===== config.mk =====
export PLATFORM = asap7
export DESIGN_NAME = reservation_station
export DESIGN_NICKNAME = d
export VERILOG_FILES = /design/src/rtl/reservation_station.sv
export SDC_FILE = /design/constraint.sdc
export NUM_CORES = 1
export LEC_CHECK = 0
export CORE_MARGIN = 0.5
export CORE_UTILIZATION = 64
export CORNER = BC
export DETAILED_ROUTE_END_ITERATION = 12
export DONT_BUFFER_PORTS = 1
export HOLD_SLACK_MARGIN = 5.0
export PLACE_DENSITY = 0.93
export SYNTH_ARGS = -nofsm -noshare
export SYNTH_HDL_FRONTEND = slang
export SYNTH_SLANG_ARGS = --single-unit

===== constraint.sdc =====
# times in ps, capacitances in fF
create_clock -name clk -period 323 [get_ports clk]
set_input_delay 48.45 -clock clk [delete_from_list [all_inputs] [get_ports clk]]
set_output_delay 48.45 -clock clk [all_outputs]
set_load 1 [all_outputs]

===== src/rtl/reservation_station.sv =====
// Out-of-order issue queue between the ROB and the ALU: holds dispatched ALU/branch/JALR ops,
// snoops the ALU and memory result buses for operands, and issues the oldest-slot ready op each cycle.
module reservation_station #(
    parameter int         ENTRIES = 4,
    parameter int         TAG_W   = 3,
    parameter logic [4:0] OP_NONE = 5'b11111
) (
    input  logic             clk,
    input  logic             rst,
    input  logic [4:0]       op_in,
    input  logic [31:0]      value1_in,
    input  logic [31:0]      value2_in,
    input  logic [TAG_W-1:0] query1_in,
    input  logic [TAG_W-1:0] query2_in,
    input  logic [31:0]      imm_in,
    input  logic [TAG_W-1:0] target_in,
    input  logic [TAG_W-1:0] alu_num,
    input  logic [31:0]      alu_value,
    input  logic [TAG_W-1:0] mem_num,
    input  logic [31:0]      mem_value,
    output logic             rs_full,
    output logic [4:0]       alu_op,
    output logic [31:0]      alu_a,
    output logic [31:0]      alu_b,
    output logic [31:0]      alu_imm,
    output logic [TAG_W-1:0] alu_dest,
    output logic             overflow
);

    // Loads and stores (LB..SW) are routed to the load/store unit instead.
    localparam logic [4:0] OP_LB = 5'b10010;
    localparam logic [4:0] OP_SW = 5'b11001;
    localparam int         IDX_W = $clog2(ENTRIES);
    localparam int         CNT_W = $clog2(ENTRIES + 1);

    typedef struct packed {
        logic [TAG_W-1:0] q;
        logic [31:0]      v;
    } opnd_t;

    typedef struct packed {
        logic [4:0]       op;
        opnd_t            o1;
        opnd_t            o2;
        logic [31:0]      imm;
        logic [TAG_W-1:0] dest;
    } slot_t;

    // Operand snoop: the ALU bus has priority over the memory bus; tag 0 never matches.
    function automatic opnd_t snoop(
        input opnd_t            cur,
        input logic [TAG_W-1:0] a_num,
        input logic [31:0]      a_val,
        input logic [TAG_W-1:0] m_num,
        input logic [31:0]      m_val
    );
        opnd_t res;
        res = cur;
        if (cur.q != '0) begin
            if (cur.q == a_num) begin
                res.q = '0;
                res.v = a_val;
            end else if (cur.q == m_num) begin
                res.q = '0;
                res.v = m_val;
            end
        end
        return res;
    endfunction

    logic [ENTRIES-1:0] valid_q;
    logic [ENTRIES-1:0] valid_d;
    slot_t              slot_q [ENTRIES];
    slot_t              slot_d [ENTRIES];
    slot_t              new_slot;

    logic [ENTRIES-1:0] ready;
    logic               issue_any;
    logic [IDX_W-1:0]   issue_idx;
    logic               free_any;
    logic [IDX_W-1:0]   free_idx;
    logic               accept;
    logic               overflow_d;
    logic [CNT_W-1:0]   cnt_d;

    assign accept = (op_in != OP_NONE) && !((op_in >= OP_LB) && (op_in <= OP_SW));

    // Issue and allocation both look at pre-edge state, so a slot issued this
    // cycle is still marked valid here and cannot be reallocated until next edge.
    always_comb begin
        // NOTE: every variable gets a default first so no path leaves it unassigned (no latches).
        ready     = '0;
        issue_any = 1'b0;
        issue_idx = '0;
        free_any  = 1'b0;
        free_idx  = '0;
        for (int i = 0; i < ENTRIES; i++) begin
            ready[i] = valid_q[i] && (slot_q[i].o1.q == '0) && (slot_q[i].o2.q == '0);
        end
        for (int i = ENTRIES - 1; i >= 0; i--) begin
            if (ready[i]) begin
                issue_any = 1'b1;
                issue_idx = IDX_W'(i);
            end
            if (!valid_q[i]) begin
                free_any = 1'b1;
                free_idx = IDX_W'(i);
            end
        end
    end

    always_comb begin
        new_slot.op   = op_in;
        new_slot.o1   = snoop('{q: query1_in, v: value1_in}, alu_num, alu_value, mem_num, mem_value);
        new_slot.o2   = snoop('{q: query2_in, v: value2_in}, alu_num, alu_value, mem_num, mem_value);
        new_slot.imm  = imm_in;
        new_slot.dest = target_in;
    end

    always_comb begin
        valid_d    = valid_q;
        overflow_d = overflow;
        for (int i = 0; i < ENTRIES; i++) begin
            slot_d[i]    = slot_q[i];
            slot_d[i].o1 = snoop(slot_q[i].o1, alu_num, alu_value, mem_num, mem_value);
            slot_d[i].o2 = snoop(slot_q[i].o2, alu_num, alu_value, mem_num, mem_value);
        end
        if (issue_any) begin
            valid_d[issue_idx] = 1'b0;
        end
        if (accept) begin
            if (free_any) begin
                valid_d[free_idx] = 1'b1;
                slot_d[free_idx]  = new_slot;
            end else begin
                overflow_d = 1'b1;
            end
        end
    end

    // Full threshold keeps one slot of slack for the ROB's one-cycle reaction delay.
    always_comb begin
        cnt_d = '0;
        for (int i = 0; i < ENTRIES; i++) begin
            cnt_d = cnt_d + CNT_W'(valid_d[i]);
        end
    end

    always_ff @(posedge clk) begin
        // NOTE: sequential state uses non-blocking assignments so all registers update from pre-edge values.
        if (!rst) begin
            valid_q  <= '0;
            overflow <= 1'b0;
            rs_full  <= 1'b0;
            alu_op   <= OP_NONE;
            alu_a    <= '0;
            alu_b    <= '0;
            alu_imm  <= '0;
            alu_dest <= '0;
        end else begin
            valid_q  <= valid_d;
            overflow <= overflow_d;
            rs_full  <= (cnt_d >= CNT_W'(ENTRIES - 1));
            if (issue_any) begin
                alu_op   <= slot_q[issue_idx].op;
                alu_a    <= slot_q[issue_idx].o1.v;
                alu_b    <= slot_q[issue_idx].o2.v;
                alu_imm  <= slot_q[issue_idx].imm;
                alu_dest <= slot_q[issue_idx].dest;
            end else begin
                alu_op   <= OP_NONE;
                alu_dest <= '0;
            end
        end
    end

    // NOTE: slot payload is not reset; valid_q gates every use, so only the valid bits need clearing.
    always_ff @(posedge clk) begin
        for (int i = 0; i < ENTRIES; i++) begin
            slot_q[i] <= slot_d[i];
        end
    end

endmodule


==> results.txt, run 1 <==
The number of diodes added for antenna fixing came out at 0. The largest clock skew in the final design is about 7.7 ps. The signal on the critical path passes through XOR2x2 > AND3x4 > NOR2x1 > OR2x2 > BUFx6f > AO221x1 > BUFx2 > AO32x1 > BUFx2. After detailed routing, the total wire length is between 10000 and 15000 um. The arrival time at the worst endpoint is slightly above 400 ps. Summed over all instances, the cell type with the most area after synthesis is DFFHQNx1_ASAP7_75t_R. The highest-delay cell along the critical path is DFFHQNx2_ASAP7_75t_R. The number of nets with antenna violations after routing came out at 0. STA classifies the critical path startpoint as a flop. The via count of the first global-routing pass is approximately 32000. The TritonCTS buffer count is 27. The height of the die is around 27 um. The headroom to the max-slew limit is 0.3707. The tool flagged a number of max-cap violations equal to 0. Of the cells placed in the final design, the portion with a size suffix greater than 1 is 0.3772. The run finished, with violations left. The routed design could run at a clock period as short as 332.4 ps. For the pin with the worst max-slew slack, the measured transition is roughly 200 ps. The final reports fail on negative setup slack. The number of max-slew violations in the final report is 0. Leaving out fill and tap cells, the most frequent cells in the layout are DFFHQNx1_ASAP7_75t_R, BUFx2_ASAP7_75t_R, INVx1_ASAP7_75t_R. The sum of negative setup slack came out at -48.47 ps. For this design the static power due to leakage is 266.4 nW. The kind of capture point of the worst setup path is a flop.

For this run, asynchronously set or reset flops after synthesis account for 0. The later-pin clock latency in the skew report is 79 ps. For flop-to-flop paths, the worst setup slack is -9 ps.

The total count of hold-check failures in the final report came to 0. The library cell used most frequently in the layout, excluding fill and tap cells, is DFFHQNx1_ASAP7_75t_R. The post-layout instance count excluding filler cells came out at 3480. The detailed-router iteration count before antenna repair came out at 6. The kind of cell with the highest combined delay along the critical path is compound AO/OA/AOI/OAI gates. The root cell of the clock tree is BUFx8_ASAP7_75t_R.

The count of distinct cell types in the synthesized netlist came out at between 40 and 50. The flip-flop and latch count after synthesis is 550. The number of placement rows came out at 95. The most used flip-flop cell after synthesis is DFFHQNx1_ASAP7_75t_R.

The overall die width is ~27 um. The netlist area before placement came out at 424.1 sq um. The placed wire-length estimate is 7604 um. The tree built by TritonCTS fans out to 550 sinks.

The net count after synthesis came out at 3176. The final layout contains 3405 nets. ~290 I/O pins were placed. The overall power after layout is around 11 mW. The aggregate global routing overflow is 0. The overall routing resource usage is 0.2219. Buffers placed on the I/O ports in this run total 0. In the post-route analysis, the smallest setup slack over all paths is -9.403 ps. The combined buffer and inverter count along the critical path came out at 3. The placer's final routability congestion estimate is approximately 0.63. The highest ir drop seen on vdd came out at ~9500 uV. The maximum number of pins on one net before global-route repair is 103.

The classification of the worst setup path is reg2reg. The most repeated library cell on the critical path is BUFx2_ASAP7_75t_R. TritonCTS built the clock tree.

The post-synthesis instance total came out at approximately 3000. The final period utilization came out at 1.029. The core area came out at 657.9 sq um. The mean instance size in the synthesized netlist is 0.1417 sq um. OpenSTA, run right after detailed placement, puts the worst setup slack at ~34 ps. For this run, design rule violations remaining after detail routing come to 0. The number of fillers in the final layout came out at ~2600. The number of DRC markers in iteration 0 came out at between 1500 and 2000. The average via count per standard cell came out at 10.61. The global-route wire length before repair is a little under 20000 um. Along the worst path, the maximum fanout reaches 64. Dividing the detail-routed wire length by the instance count gives approximately 4 um. The total via count after detailed routing came out at about 37000. The H-tree depth reported by CTS came out at 1. Setup repair after global routing left no endpoint under its margin. The die footprint came out at 715.1 sq um.

After synthesis, the cell types taking the most area are DFFHQNx1_ASAP7_75t_R, AO222x2_ASAP7_75t_R, AO22x1_ASAP7_75t_R, AO221x1_ASAP7_75t_R, AO21x1_ASAP7_75t_R. The placed cell count is between 2000 and 3000. The count of final setup violators came out at 8. The required time of the worst setup path came out at 394 ps. On the worst path, the slowest cell contributes a delay of between 50 and 60 ps.

Dividing total power by cell area gives a power density of 24500 nW/um^2. The post-synthesis to final-layout area growth came out at 7.959%. Of the synthesized area, sequential elements account for 0.3782. Timing would allow up to 3008 MHz.

For this configuration, the core starts out at a cell density of 0.6446. The clock transition time at the flip-flop clock pins of the worst setup and hold paths is about 18 ps. The total of warnings raised by yosys is 1.

The area share of the largest cell type after synthesis came out at 0.3782. The tightest min-delay check is of the in2reg type. The clock passes through at most 3 buffers.
==> worst reg2reg max path, stage by stage (launching register included) <==
cell and delay, ps:
DFFHQNx2_ASAP7_75t_R 51, XOR2x2_ASAP7_75t_R 33, AND3x4_ASAP7_75t_R 31, NOR2x1_ASAP7_75t_R 16, OR2x2_ASAP7_75t_R 20, BUFx6f_ASAP7_75t_R 19, AO221x1_ASAP7_75t_R 108, BUFx2_ASAP7_75t_R 15
AO32x1_ASAP7_75t_R 21, BUFx2_ASAP7_75t_R 14
==> per-stage QoR <==
stage | utilization | area [sq um] | hold WS [ps]
2_1_floorplan | - | 424.1 | 34.82
3_3_place_gp | 0.6291 | 413.9 | 36.19
3_5_place_dp | 0.6291 | 413.9 | 36.51
4_1_cts | 0.6944 | 456.9 | 5.003
5_1_grt | 0.6959 | 457.9 | 4.952
6_report | 0.6959 | 457.9 | 3.490
==> routing by layer <==
layer	GRT usage	vias to the layer above	wire, um
M7	0.002522	-	16
M6	0.02204	9	304
M5	0.06664	184	812
M4	0.1478	1223	3372
M3	0.4277	5327	6205
M2	0.4382	18362	3214
M1	-	11822	-
==> power by group <==
part	internal, mW	switching, mW
combinational	2.22	2.06
sequential	4.37	0.685
clock	0.956	0.927
==> timing repair <==
action	4_1_cts	5_1_grt
hold buffers	433	8
setup endpoints to repair	0	8
setup buffers	0	3
endpoints found under the hold margin	463	7
gates resized for setup	0	3
==> area by class of cell <==
cell class,count,area (sq um),area share
Multi-Input combinational cell,1812,225.2,0.4919
Sequential cell,550,160.4,0.3504
Timing Repair Buffer,514,39.99,0.08735
Clock inverter,6,0.4666,0.001019
Tap cell,238,6.940,0.01516
Inverter,318,13.92,0.03041
Clock buffer,42,10.91,0.02382
==> flip-flops by register name, summed over array words and instances (netlist names) <==
name	cells
alu_b	32
valid_q	4
overflow	1
alu_a	32
slot_q	440
rs_full	1
alu_op	5
alu_dest	3
alu_imm	32
==> cells in the mapped netlist, drive strengths merged (32+ instances only) <==
| cell type | instances |
|---|---|
| OAI22 | 38 |
| AOI21 | 65 |
| OA21 | 75 |
| NAND2 | 43 |
| AO21 | 252 |
| AO221 | 204 |
| DFFHQN | 550 |
| XOR2 | 45 |
| BUF | 315 |
| OA211 | 87 |
| OA22 | 125 |
| NOR2 | 248 |
| AO222 | 183 |
| AO32 | 39 |
| INV | 318 |
| AO22 | 234 |
| AND3 | 32 |
==> final timing paths <==
kind                        from  cells past startpoint             end
hold / removal     value1_in[20]                      3   slot_q[0][90]
hold reg to reg   slot_q[3][109]                      1  slot_q[3][109]
setup / recovery   slot_q[3][67]                      9   slot_q[3][41]
setup reg to reg   slot_q[3][67]                      9   slot_q[3][41]
==> cell families after synthesis <==
| logic type | after synthesis | synth area share |
|---|---|---|
| compound gates | 1333 | 0.4079 |
| xor+xnor | 64 | 0.02437 |
| buf+inv | 633 | 0.09196 |
| flops | 550 | 0.3782 |
| simple gates | 414 | 0.09757 |
(Power assumes the default switching activity.)
==> run 2, diff against run 1 <==
- CORE_UTILIZATION: 64 -> 65
- CTS_BUF_LIST: default -> BUFx2_ASAP7_75t_R BUFx4_ASAP7_75t_R BUFx8_ASAP7_75t_R
- PLACE_DENSITY: 0.93 -> 0.95
==> run 2 against run 1 <==
Against the previous run: utilization up 1.4 points; maximum frequency rose by 3.7%; first-iteration DRC count down 12%; cell count rose by 0.20%; sequential share of layout area decreased by 0.099 points; power up 2.1%; sequential power about the same; highest routed layer unchanged; combinational power about the same; clock power rose by 11%; global-route usage rose by 0.85 points; worst hold slack better by 2.5 ps; count of clock-buffer cells in the layout rose by 52; the flow now finishes without violations.
==> results.txt, run 2 (same netlist as run 1, synthesis figures left out) <==
The final period utilization was 0.9921 (was 1.029). The post-place instance area came out at 415.1 sq um (was 413.9 sq um). The number of clock sinks came out at 550 (unchanged). The final design area excluding fillers came out at 459.0 sq um (was 457.9 sq um). The via count of the first global-routing pass came to 33046 (was 32230). The headroom to the max-slew limit came out at 0.2026 (was 0.3707). The number of max-slew violations in the final report came out at 0 (unchanged). The placer's final routability congestion estimate came out at 0.6072 (was 0.6263). The kind of capture point of the worst setup path was a flop (unchanged). The post-detailed-route DRC marker count came to 0 (unchanged). The later-pin clock latency in the skew report is 75 ps (was 79 ps). The arrival time at the worst endpoint is 390 ps (was 403 ps).

The maximum fanout along the worst path came to 90 (was 64). The number of nets in the layout is 3394 (was 3405). The maximum number of buffers from clock root to sink came out at 3 (unchanged). The total count of hold-check failures in the final report was 0 (unchanged).

The highest ir drop seen on vdd was 8377 uV (was 9528 uV). The global-route wire length before repair came out at 19880 um (was 19410 um). The core area came to 646.9 sq um (was 657.9 sq um).

The flip-flop count of the largest register after layout came to 440 (unchanged). The count of final setup violators came out at 0 (was 8). The aggregate global routing overflow is 0 (unchanged). The count of boundary I/O pins came out at 288 (unchanged). The final period demand of the worst path came to 320.4 ps (was 332.4 ps). The initial cell density of the core is 0.6556 (was 0.6446). The timing-limited maximum frequency came out at 3121 MHz (was 3008 MHz). The element type at the critical path start is a flop (unchanged).

The path class of the lowest-slack min-delay path is in2reg (unchanged). The H-tree depth reported by CTS came out at 2 (was 1). The utilization of the core after routing came out at 0.7096 (was 0.6959). The count of buffers inserted at the top-level ports is 0 (unchanged).

The number of max-cap violations came out at 0 (unchanged). The number of nets with antenna violations after routing came out at 0 (unchanged). The area occupied by registers came to 160.4 sq um (about the same). Result of the run: finished clean (was complete, but fails checks).

The leading cell type in the layout, fill and taps excluded is DFFHQNx1_ASAP7_75t_R (unchanged). The die footprint is 704.5 sq um (was 715.1 sq um). The worst-margin pin slew was 255.2 ps (was 201.4 ps). The overall routing resource usage came out at 0.2304 (was 0.2219).

The static leakage came out at 267.0 nW (was 266.4 nW). The overall die width came out at 26.54 um (was 26.74 um). The detailed-router iteration count before antenna repair came out at 6 (unchanged). The final hold slack came out at 5.990 ps (was 3.490 ps). The power density over the cells is 24940 nW/um^2 (was 24500 nW/um^2). The fraction of final layout cells with drive strength greater than 1 came out at 0.3780 (was 0.3772). The classification of the worst setup path is reg2reg (unchanged). The sum of negative setup slack is 0 ps (was -48.47 ps).

The required time of the worst setup path came to 393 ps (was 394 ps). The height of the die is 26.54 um (was 26.74 um). The clock tree from TritonCTS is built (unchanged). The placed wire-length estimate is 7820 um (was 7604 um). The root cell of the clock tree is BUFx8_ASAP7_75t_R (unchanged).

The area taken by multi-input logic gates came out at 225.1 sq um (was 225.2 sq um). The overall power after layout is 11.45 mW (was 11.22 mW). The average via count per standard cell came out at 10.77 (was 10.61). The clock transition time at the flip-flop clock pins of the worst setup and hold paths was 13 ps (was 18 ps).

The post-synthesis to final-layout area growth came out at 8.234% (was 7.959%). The register with the most flip-flops is slot_q (unchanged). The TritonCTS buffer count came to 59 (was 27). The number of diodes added for antenna fixing was 0 (unchanged). Commonest non-fill, non-tap cells in the layout: DFFHQNx1_ASAP7_75t_R, BUFx2_ASAP7_75t_R, INVx1_ASAP7_75t_R (unchanged).

The maximum number of pins on one net before global-route repair is 91 (was 103). The total via count after detailed routing came to 37554 (was 36927). The average wire length per cell after detail routing is 4.109 um (was 4.001 um). The number of DRC markers in iteration 0 came out at 1334 (was 1510).

The post-cts repair resize count is 0 (unchanged). Unrepaired setup endpoints after global routing: false (unchanged). The sum of routed wire length over all layers came out at 14330 um (was 13930 um). The largest clock skew in the final design came out at 7.394 ps (was 7.712 ps).

The number of placement rows came to 94 (was 95). The number of fillers in the final layout is 2407 (was 2605).
[run 2: path summary, 6_finish.rpt]
kind | endpoint | cells past startpoint | slack [ps] | startpoint
max | alu_a[26] | 6 | 3 | slot_q[2][103]
min | slot_q[0][66] | 3 | 6 | alu_value[31]
max reg2reg | alu_a[26] | 6 | 3 | slot_q[2][103]
min reg2reg | slot_q[3][109] | 1 | 38 | slot_q[3][109]
[run 2: timing repair]
item,in CTS,in global routing
endpoints found under the hold margin,463,9
setup buffers,0,0
hold buffers,386,6
[run 2: layout make-up]
type                    count  area share
clock buffers              94     0.03138
clock inverters             6    0.002065
inverters                 318     0.03033
multi-input cells        1811      0.4904
flip-flops and latches    550      0.3494
well taps                 236     0.01499
repair buffers            472     0.08144
[run 2: through the flow]
stage	setup WS [ps]	instances
floorplan	88.01	2994
global placement	40.52	2995
detailed placement	35.72	2995
CTS	35.55	3481
global route	11.01	3487
finish	2.563	3487
[run 2: metal layers]
metal,vias to the layer above,routed length (um),global-route usage
M7,-,13,0.0009524
M6,10,284,0.01871
M5,203,992,0.08197
M4,1444,3625,0.1673
M3,5669,6264,0.4390
M2,18410,3147,0.4399
M1,11818,-,-
[run 2: worst max-delay path, stage by stage (launching register included)]
cell and delay (ps):
DFFHQNx1_ASAP7_75t_R 58, AND3x1_ASAP7_75t_R 26, AND5x2_ASAP7_75t_R 49, BUFx6f_ASAP7_75t_R 30, AO221x1_ASAP7_75t_R 45, OA211x2_ASAP7_75t_R 24, NOR2x2_ASAP7_75t_R 8
[run 2: power breakdown]
| part | total, mW | internal, mW | switching (mW) |
|---|---|---|---|
| Clock | 2.08 | 1.12 | 0.956 |
| Combinational | 4.29 | 2.20 | 2.09 |
| Sequential | 5.08 | 4.38 | 0.694 |
| Total | 11.4 | 7.71 | 3.74 |
